**src/rtl/uart_rx_ctrl.sv**
```systemverilog
// Receive-side UART controller: start-bit detect, mid-bit shift strobes, framing check, valid/ack handoff.
// Optional build macro RX_SYNC_EN adds a 2-flop synchroniser between the rx pin and all line decisions.
module uart_rx_ctrl #(
  parameter int BAUD_DIV = 434,
  parameter int HALF_DIV = BAUD_DIV / 2
) (
  input  logic       clk,
  input  logic       reset,
  input  logic       rx,
  output logic       sdi,
  output logic       sh,
  input  logic [9:0] frame,
  output logic [7:0] rx_data,
  output logic       rx_valid,
  input  logic       rx_ack,
  output logic       frame_err,
  output logic       overrun,
  output logic       busy
);

  localparam int            CW        = $clog2(BAUD_DIV);
  localparam logic [CW-1:0] BAUD_LAST = CW'(BAUD_DIV - 1);
  localparam logic [CW-1:0] HALF_LAST = CW'(HALF_DIV - 1);
  localparam logic [3:0]    LAST_BIT  = 4'd9;

  typedef enum logic [1:0] {IDLE, START, DATA, DONE} state_t;

  state_t        state, state_nxt;
  logic [CW-1:0] baud_cnt, baud_cnt_nxt;
  logic [3:0]    bit_cnt, bit_cnt_nxt;
  logic          rx_s;

`ifdef RX_SYNC_EN
  logic [1:0] rx_sync;

  // Reset to idle-high so a reset never looks like a start edge.
  always_ff @(posedge clk) begin
    if (reset) rx_sync <= 2'b11;
    else       rx_sync <= {rx_sync[0], rx};
  end
  assign rx_s = rx_sync[1];
`else
  assign rx_s = rx;
`endif

  assign sdi  = rx_s;
  assign busy = (state != IDLE);

  // NOTE: every signal gets its default before the case so no path leaves one unassigned (no latches).
  always_comb begin
    state_nxt    = state;
    baud_cnt_nxt = baud_cnt;
    bit_cnt_nxt  = bit_cnt;
    sh           = 1'b0;
    case (state)
      IDLE: begin
        bit_cnt_nxt = '0;
        if (!rx_s) begin
          state_nxt    = START;
          baud_cnt_nxt = '0;
        end
      end
      START: begin
        if (baud_cnt == HALF_LAST) begin
          baud_cnt_nxt = '0;
          if (!rx_s) begin
            sh          = 1'b1;
            bit_cnt_nxt = 4'd1;
            state_nxt   = DATA;
          end else begin
            state_nxt = IDLE;
          end
        end else begin
          baud_cnt_nxt = baud_cnt + 1'b1;
        end
      end
      DATA: begin
        if (baud_cnt == BAUD_LAST) begin
          sh           = 1'b1;
          baud_cnt_nxt = '0;
          bit_cnt_nxt  = bit_cnt + 4'd1;
          // The pulse that brings the count to ten is the stop-bit sample.
          if (bit_cnt == LAST_BIT) state_nxt = DONE;
        end else begin
          baud_cnt_nxt = baud_cnt + 1'b1;
        end
      end
      DONE:    state_nxt = IDLE;
      default: state_nxt = IDLE;
    endcase
  end

  // NOTE: sequential state uses non-blocking assignments so every flop samples pre-edge values.
  always_ff @(posedge clk) begin
    if (reset) begin
      state     <= IDLE;
      baud_cnt  <= '0;
      bit_cnt   <= '0;
      rx_data   <= '0;
      rx_valid  <= 1'b0;
      frame_err <= 1'b0;
      overrun   <= 1'b0;
    end else begin
      state    <= state_nxt;
      baud_cnt <= baud_cnt_nxt;
      bit_cnt  <= bit_cnt_nxt;
      if (state == DONE) begin
        // A fresh byte beats a same-cycle ack; only an unacknowledged old byte counts as overrun.
        rx_data   <= frame[8:1];
        frame_err <= frame[0] | ~frame[9];
        rx_valid  <= 1'b1;
        if (rx_valid && !rx_ack) overrun <= 1'b1;
      end else if (rx_valid && rx_ack) begin
        rx_valid <= 1'b0;
      end
    end
  end

endmodule

```
**config.mk**
```make
export PLATFORM = asap7
export DESIGN_NAME = uart_rx_ctrl
export DESIGN_NICKNAME = d
export VERILOG_FILES = /design/src/rtl/uart_rx_ctrl.sv
export SDC_FILE = /design/constraint.sdc
export NUM_CORES = 1
export LEC_CHECK = 0
export BUFFER_PORTS_ARGS = -buffer_cell BUFx3_ASAP7_75t_R
export CORE_MARGIN = 2
export CORE_UTILIZATION = 52
export CORNER = BC
export CTS_BUF_LIST = BUFx8_ASAP7_75t_R
export DETAILED_ROUTE_END_ITERATION = 10
export PLACE_DENSITY_LB_ADDON = 0.12
export SETUP_SLACK_MARGIN = 30.0
export SLEW_MARGIN = 0
export SYNTH_ARGS = -nofsm -noshare
export SYNTH_HDL_FRONTEND = slang
export SYNTH_SLANG_ARGS = --single-unit
```
**constraint.sdc**
```tcl
# times in ps, capacitances in fF
create_clock -name clk -period 210 [get_ports clk]
set_input_delay 42 -clock clk [delete_from_list [all_inputs] [get_ports clk]]
set_output_delay 42 -clock clk [all_outputs]
set_load 1 [all_outputs]
```
==> results of run 1 <==
-- through the flow --
| stage | util, % | setup TNS (ps) |
|---|---|---|
| finish | 74.1 | -5.27 |
| global route | 74.1 | -9.17 |
| CTS | 71.4 | -3.01 |
| detailed placement | 64.7 | 0 |
| global placement | 64.7 | 0 |
| floorplan | - | 0 |
-- power groups by stage --
stage | logic, uW | registers (uW) | clock network, uW
6_report | 101 | 205 | 121
5_1_grt | 105 | 205 | 126
4_1_cts | 87.3 | 205 | 122
3_5_place_dp | 75.8 | 212 | 0
3_3_place_gp | 75.0 | 212 | 0
2_1_floorplan | 55.8 | 211 | 0
-- state kept, by name, summed over array words and instances (netlist names) --
signal,count
rx_valid,1
frame_err,1
overrun,1
bit_cnt,4
baud_cnt,9
rx_data,8
state,2
-- Yosys cell counts --
cell | count | area, sq um
DFFHQNx1_ASAP7_75t_R | 26 | 7.58
INVx1_ASAP7_75t_R | 23 | 1.01
OR3x1_ASAP7_75t_R | 14 | 1.22
AND3x1_ASAP7_75t_R | 11 | 0.962
OA211x2_ASAP7_75t_R | 11 | 1.28
NAND2x1_ASAP7_75t_R | 9 | 0.787
NOR2x1_ASAP7_75t_R | 9 | 0.787
BUFx2_ASAP7_75t_R | 7 | 0.510
AND2x2_ASAP7_75t_R | 5 | 0.437
OA21x2_ASAP7_75t_R | 5 | 0.510
OR2x2_ASAP7_75t_R | 5 | 0.437
AND5x1_ASAP7_75t_R | 4 | 0.467
OR4x1_ASAP7_75t_R | 4 | 0.408
AOI21x1_ASAP7_75t_R | 3 | 0.350
AND4x1_ASAP7_75t_R | 2 | 0.204
AO21x1_ASAP7_75t_R | 2 | 0.175
AO221x1_ASAP7_75t_R | 2 | 0.292
AOI211x1_ASAP7_75t_R | 2 | 0.350
OAI21x1_ASAP7_75t_R | 2 | 0.233
XOR2x2_ASAP7_75t_R | 2 | 0.321
AND2x4_ASAP7_75t_R | 1 | 0.146
AO22x1_ASAP7_75t_R | 1 | 0.131
AO31x2_ASAP7_75t_R | 1 | 0.233
OA22x2_ASAP7_75t_R | 1 | 0.146
OAI22x1_ASAP7_75t_R | 1 | 0.146
OR5x1_ASAP7_75t_R | 1 | 0.117
XNOR2x2_ASAP7_75t_R | 1 | 0.160
-- worst register-to-register path, delay by kind of cell (launching register included) --
kind | cells | stage delay [ps]
and+or+nand+nor | 4 | 98
buffers and inverters | 2 | 28
DFF | 1 | 45
xor gates and xnor gates | 1 | 26
-- worst max-delay path by stage --
stage	endpoint	slack, ps
global route	sh	-9
detailed placement	baud_cnt[8]	15
finish	sh	-5
floorplan	baud_cnt[8]	12
global placement	baud_cnt[8]	18
CTS	sh	-3
-- cell type report --
class / count / area, sq um / area share [%]
Clock buffer: 3 / 0.525 / 1.97
Tap cell: 44 / 1.28 / 4.82
Sequential cell: 26 / 7.64 / 28.7
Inverter: 23 / 1.02 / 3.83
Timing Repair Buffer: 54 / 5.37 / 20.1
Multi-Input combinational cell: 99 / 10.8 / 40.6
-- metal layers --
| layer | up-vias | part of all wire (%) | wire (microns) | global-route usage, % |
|---|---|---|---|---|
| M6 | 0 | 0 | 0 | 0 |
| M3 | 105 | 48 | 206 | 10.2 |
| M4 | 14 | 8.9 | 38 | 1.21 |
| M1 | 639 | - | - | - |
| M7 | - | 0 | 0 | 0 |
| M5 | 0 | 2.6 | 11 | 1.37 |
| M2 | 847 | 40 | 172 | 12.0 |
-- timing repair --
action | in CTS | in global routing
gates resized for setup | 6 | 16
hold buffers | 0 | 0
cloned | 0 | 0
setup endpoints to repair | 9 | 9
pin swaps | 5 | 6
setup buffers | 15 | 4
-- placed cells by master (no fill, tap or decap) --
master,n
OAI22x1_ASAP7_75t_R,1
AO221x1_ASAP7_75t_R,2
DFFHQNx2_ASAP7_75t_R,4
AO22x1_ASAP7_75t_R,1
AND5x1_ASAP7_75t_R,2
AND3x2_ASAP7_75t_R,1
OA22x2_ASAP7_75t_R,1
OA211x2_ASAP7_75t_R,11
AND4x1_ASAP7_75t_R,2
INVx2_ASAP7_75t_R,1
AOI211x1_ASAP7_75t_R,2
AO31x2_ASAP7_75t_R,1
OAI21x1_ASAP7_75t_R,2
BUFx6f_ASAP7_75t_R,8
BUFx3_ASAP7_75t_R,45
NOR2x1_ASAP7_75t_R,8
AND2x4_ASAP7_75t_R,2
OR4x1_ASAP7_75t_R,4
OR2x2_ASAP7_75t_R,5
OA21x2_ASAP7_75t_R,5
AO21x1_ASAP7_75t_R,2
OR5x1_ASAP7_75t_R,1
XOR2x2_ASAP7_75t_R,2
NOR2x2_ASAP7_75t_R,1
XNOR2x2_ASAP7_75t_R,1
INVx1_ASAP7_75t_R,22
DFFHQNx1_ASAP7_75t_R,22
AND3x1_ASAP7_75t_R,10
AND2x2_ASAP7_75t_R,4
NAND2x1_ASAP7_75t_R,9
AOI21x1_ASAP7_75t_R,3
BUFx12f_ASAP7_75t_R,1
AND5x2_ASAP7_75t_R,2
BUFx8_ASAP7_75t_R,3
OR3x1_ASAP7_75t_R,13
OR3x2_ASAP7_75t_R,1
-- kinds of logic after synthesis --
logic type | count (synthesis) | share of synthesized area [%]
flops | 26 | 39.1
xor+xnor | 3 | 2.48
buf+inv | 30 | 7.81
simple gates | 65 | 30.8
compound gates | 31 | 19.8
==> summary by stage, run 1 <==
Cells and area
The count of antenna diodes in the layout is 0. After filler insertion, the fill cell instance count of the layout stands at 181. Excluding fillers, the count of instances in the completed layout stands at approximately 250.

The final net count is 221. Relative to the synthesized area, the layout overhead comes to 37.3%. The post-route cell area is 26.6 sq um. The share of cells above drive strength 1 is 48.3%.

Power and ir drop
Internal power comes to approximately 320 uW. The sum of internal, switching and leakage power is 427 uW. Of the total power, the share spent switching nets is 25.4%. Sequential cells burn 47.9% of the power. In this run the static leakage power is 0.0195 uW. The worst IR drop on VDD is 6.00 mV. The analysis attributes to net switching a power of 109 uW.

The power density of the placed cells is between 15,000 and 20,000 nW/um^2. The clock share of power is 28.3%. Of the total power, combinational logic draws 23.8%.

Detailed routing
The routed layout has 1,605 vias. The routed length per placed instance is 1.72 microns. In this run the remaining antenna-violating nets after routing total 0. The count of TritonRoute iterations in the first routing pass is 3. The DRC violation count after routing is 0. The number of vias per cell after detailed routing is 6.45.

The count of routing violations after the opening detailed-route iteration is 60. After detailed routing, the total wire length is 429 microns.

Global routing
The combined global-route utilization of all metal layers is 5.14%. The remaining global-route overflow is 0. The number of global-route vias before repair is 1,416.

The global-route wire length before repair is about 690 microns. Entering global routing, the biggest net connects 14 pins.

Critical path
On the worst path, the slowest cell contributes a delay of 48 ps. The setup path with the least slack is of type reg2out. The number of cells on the worst reg-to-reg path is 7. The startpoint type of the worst setup path is a flip-flop. Across all register-to-register paths, the minimum setup slack is roughly 7.6 ps.

The cell family contributing the most delay on the critical path is simple AND/OR/NAND/NOR gates. Among all stages on the critical path, the largest delay is contributed by DFFHQNx2_ASAP7_75t_R. The instance count on the critical path is 5. The launch point of the critical path is baud_cnt[6]. The element type at the critical path end is a primary output. The worst reg2reg path endpoint is baud_cnt[8].

The number of buffers and inverters on the critical path is 1. The startpoint identified for the worst register-to-register timing path is baud_cnt[0]. Traced cell by cell, the critical path runs through NOR2x1 > AND5x2 > AND3x1 > OA21x2 > BUFx3. The worst endpoint data arrival time is ~170 ps.

The data required time at the worst endpoint is ~170 ps. The largest fanout on the critical path is 3.

Hold path
The startpoint of the tightest hold check path is reset. For hold timing, the worst endpoint is bit_cnt[3]. The kind of path behind the tightest hold check is in2reg. The worst hold path was traced through 2 stages.

Logic synthesis
The synthesized area per cell is 0.125 sq um. The post-synthesis sequential area ratio is around two fifths. For this run, the number of Yosys warnings is 1. The net count of the mapped netlist is 169.

The post-synthesis register bit count is 26. Synthesis handed over a netlist of 155 instances. The post-synthesis cell area is 19.4 sq um. Synthesis instantiated 27 different standard cells from the library.

Timing
The count of endpoints failing hold in the final timing report is 0. Setup repair after global routing could not meet its margin everywhere. The clock period minus final worst setup slack is ~220 ps. The worst path uses 103% of the clock period.

Across all setup checks in the final design, the least slack found is -5.27 ps. The worst hold slack is 18.0 ps. The max-slew violation count is 0. The maximum clock frequency is 4650 MHz.

The headroom to the max-slew limit is 86.2%. The setup clock skew after layout is roughly 1.8 ps. The transition at the pin with the smallest max-transition slack is 44.0 ps.

The number of failing setup endpoints in the final timing report is 1.

Clocking
In this run the clock root is driven by a BUFx8_ASAP7_75t_R. TritonCTS built the clock tree. The clock input transition at the sequential cells of the worst setup and hold paths is 14 ps. The number of CTS-inserted buffers is 3. The insertion delay to the later sink of the worst-skew pair is 35 ps. The number of clock sinks seen by CTS is 26. The maximum clock path buffer count is 2.

In this run the number of H-tree levels came out at 1.

Place
OpenSTA, run right after detailed placement, puts the worst setup slack at roughly 15 ps. The placer congestion estimate is about 0.52. The post-DP HPWL is 287 microns. In this run the cell area measured after placement is 23.3 sq um.

The count of buffers inserted at the top-level ports is 27. Including well taps, the total number of placed cells is 227.

Status
The final reports fail on setup timing. The flow ran to the end, but the final reports show violations.

Floorplanning
The initial utilization of the core area, before any placement, comes to 54.0%. The die covers 102 sq um. From bottom edge to top edge, the die measures around 10 microns. In this run the count of I/O pins placed on the die edge is 28. The core region is 35.9 sq um.

After floorplanning, the core was divided into 22 placement rows. Measured along the x axis, the die boundary spans 10.1 microns.

Flow run
The max capacitance violation total is 0.
No activity file was read; power rests on OpenSTA's default activity.
==> run 2, diff against run 1 <==
--- a/config.mk
+++ b/config.mk
@@ -11,7 +11,7 @@
 export CORNER = BC
 export CTS_BUF_LIST = BUFx8_ASAP7_75t_R
 export DETAILED_ROUTE_END_ITERATION = 10
-export PLACE_DENSITY_LB_ADDON = 0.12
+export PLACE_DENSITY = 0.79
 export SETUP_SLACK_MARGIN = 30.0
 export SLEW_MARGIN = 0
 export SYNTH_ARGS = -nofsm -noshare
==> run 2 against run 1 <==
  * The run still ends with setup timing unresolved
  * Global-route usage increased by 0.32 points
  * Largest cell class unchanged
  * First-iteration DRC count increased by 8.3%
  * Clock-buffer cell count increased by 1
  * Register-to-register slack about the same
  * Final cell count increased by 4.4%
  * Clock skew increased by 0.66 ps
  * Flip-flop and latch count unchanged
==> summary by stage, run 2 (synthesis results as in run 1) <==
Floorplanning
The die is 10.1 microns wide. 28 I/O pins were placed. The area inside the core boundary is 35.9 sq um.

The number of core rows is 22. The floorplan step defined a die boundary enclosing 102 sq um. From bottom edge to top edge, the die measures 10.1 microns. For this configuration, the core starts out at a cell density of 54.0%.

Cells and area
The commonest non-fill, non-tap cell in the layout is BUFx3_ASAP7_75t_R. The largest registers in the layout are baud_cnt x9, rx_data x8, bit_cnt x4. From synthesis to final layout, the design area changed by 41.8%. The final core utilization is between 70 and 80%.

The register with the most flip-flops in the layout has 9 of them. The most flop-heavy register is baud_cnt. Cells with a size suffix above 1 make up 50.9% of the layout. The repair_antennas step left the layout with diodes totalling 0.

At the end of the flow, the number of nets in the layout was 231. In the layout the commonest cells are BUFx3_ASAP7_75t_R, INVx1_ASAP7_75t_R, DFFHQNx1_ASAP7_75t_R.

Timing
The smallest clock period supported by the final layout is computed as between 200 and 250 ps. The final critical-path setup slack is -4.83 ps. The max-slew violation count is 0. The worst hold slack is 17.2 ps. Of the available clock period, the critical path in the final layout requires 102%. The transition at the pin with the smallest max-transition slack is 44.2 ps. For this run, the top clock speed supported by timing is 4650 MHz. The count of endpoints failing hold in the final timing report is 0. The sum of negative setup slack is -4.83 ps. Setup repair after global routing could not meet its margin everywhere. The number of failing setup endpoints in the final timing report is 1. The setup clock skew after layout is 2.49 ps. The worst pin sits at a relative slew slack of 86.2%.

Place
The worst slack after detailed placement is 15.4 ps. The placer congestion estimate is 0.516. In this run the tool buffered the top-level ports with 27 buffer cells.

The post-DP HPWL is 305 microns.

Critical path
The worst endpoint data arrival time is approximately 170 ps. The worst setup path is launched from a flip-flop. STA classifies the critical path endpoint as a primary output. Data on the critical path is required at its endpoint by 168 ps. The largest fanout on the critical path is 2. The startpoint-to-endpoint class of the critical path is reg2out.

Global routing
Entering global routing, the biggest net connects 15 pins. The number of global-route vias before repair is 1,495. Global routing consumed, over all layers together, 5.46% of the routing resources.

The global-route wire length before repair is 726 microns. The remaining global-route overflow is 0.

Detailed routing
The number of vias per cell after detailed routing is 6.40. In this run the remaining antenna-violating nets after routing total 0. The count of TritonRoute iterations in the first routing pass is 2. The routed length per placed instance is 1.80 microns. The count of routing violations after the opening detailed-route iteration is 65. Summed over all layers, the routed wires come to 469 microns. The routed layout has 1,664 vias. After detailed routing, the number of remaining DRC violations is 0.

Power and ir drop
The leakage dissipation is 0.0208 uW. Combinational logic is responsible for 23.0% of the overall power. The worst IR drop on VDD is about 7 mV.

The net load switching power is 114 uW. The clock share of power is 31.9%. The net switching share of the total power is 25.0%.

Power spread over the standard cell area amounts to 16,500 nW/um^2. The internal portion of total power is 341 uW. The share of total power in sequential cells is 45.0%.

Clocking
The clock tree from TritonCTS is built. The number of clock sinks seen by CTS is 26. The insertion delay to the later sink of the worst-skew pair is between 30 and 40 ps. The clock root buffer is BUFx8_ASAP7_75t_R. The number of CTS-inserted buffers is 3. The clock input transition at the sequential cells of the worst setup and hold paths is 15 ps.

The maximum clock path buffer count is 2. The hold buffer count at cts is 0. In this run the number of H-tree levels came out at 1.

Status
The final reports fail on setup timing. The run finished, with violations left.

Flow run
The max capacitance violation total is 0.

Hold path
The kind of path behind the tightest hold check is in2reg.
[run 2: cell type report]
class                   instances  area, sq um
multi-input cells              99         10.8
inverters                      23         1.04
repair buffers                 64         6.01
clock buffers                   4        0.700
well taps                      44         1.28
flip-flops and latches         26         7.64
fillers                       172         8.41
[run 2: power by group through the flow]
stage,logic [uW],clock network [uW],registers [uW]
2_1_floorplan,55.8,0,211
3_3_place_gp,74.8,0,212
3_5_place_dp,75.8,0,213
4_1_cts,95.6,145,205
5_1_grt,108,151,205
6_report,105,145,205
[run 2: path summary, 6_finish.rpt]
path         cells after the start   startpoint           to  slack, ps
max                              5  baud_cnt[0]           sh         -5
min                              2        reset   bit_cnt[3]         17
max reg2reg                      7  baud_cnt[0]  baud_cnt[8]          8
min reg2reg                      2      overrun      overrun         48
[run 2: worst max-delay path, stage by stage, from the launching register on]
cell                  delay, ps
DFFHQNx2_ASAP7_75t_R         47
NOR2x1_ASAP7_75t_R           11
AND5x2_ASAP7_75t_R           31
AND3x1_ASAP7_75t_R           19
OA21x2_ASAP7_75t_R           16
BUFx3_ASAP7_75t_R            12
[run 2: repair_timing]
item | 4_1_cts | 5_1_grt
endpoints found under the setup margin | 11 | 12
pin swaps | 16 | 13
setup buffers | 21 | 7
resized for setup | 12 | 8
[run 2: per-stage QoR]
stage | total power, uW | area, sq um | std cells
2_1_floorplan | 267 | 19.4 | 155
3_3_place_gp | 287 | 23.3 | 228
3_5_place_dp | 289 | 23.3 | 228
4_1_cts | 446 | 26.5 | 253
5_1_grt | 465 | 27.5 | 260
6_report | 455 | 27.5 | 260
[run 2: per-layer routing]
metal | global-route usage, % | vias up | wire (microns) | part of all wire (%)
M2 | 12.1 | 892 | 184 | 39
M5 | 1.45 | 0 | 10 | 2.1
M7 | 0 | - | 0 | 0
M6 | 0 | 0 | 0 | 0
M3 | 10.9 | 99 | 223 | 48
M4 | 2.01 | 13 | 50 | 11
M1 | - | 660 | - | -
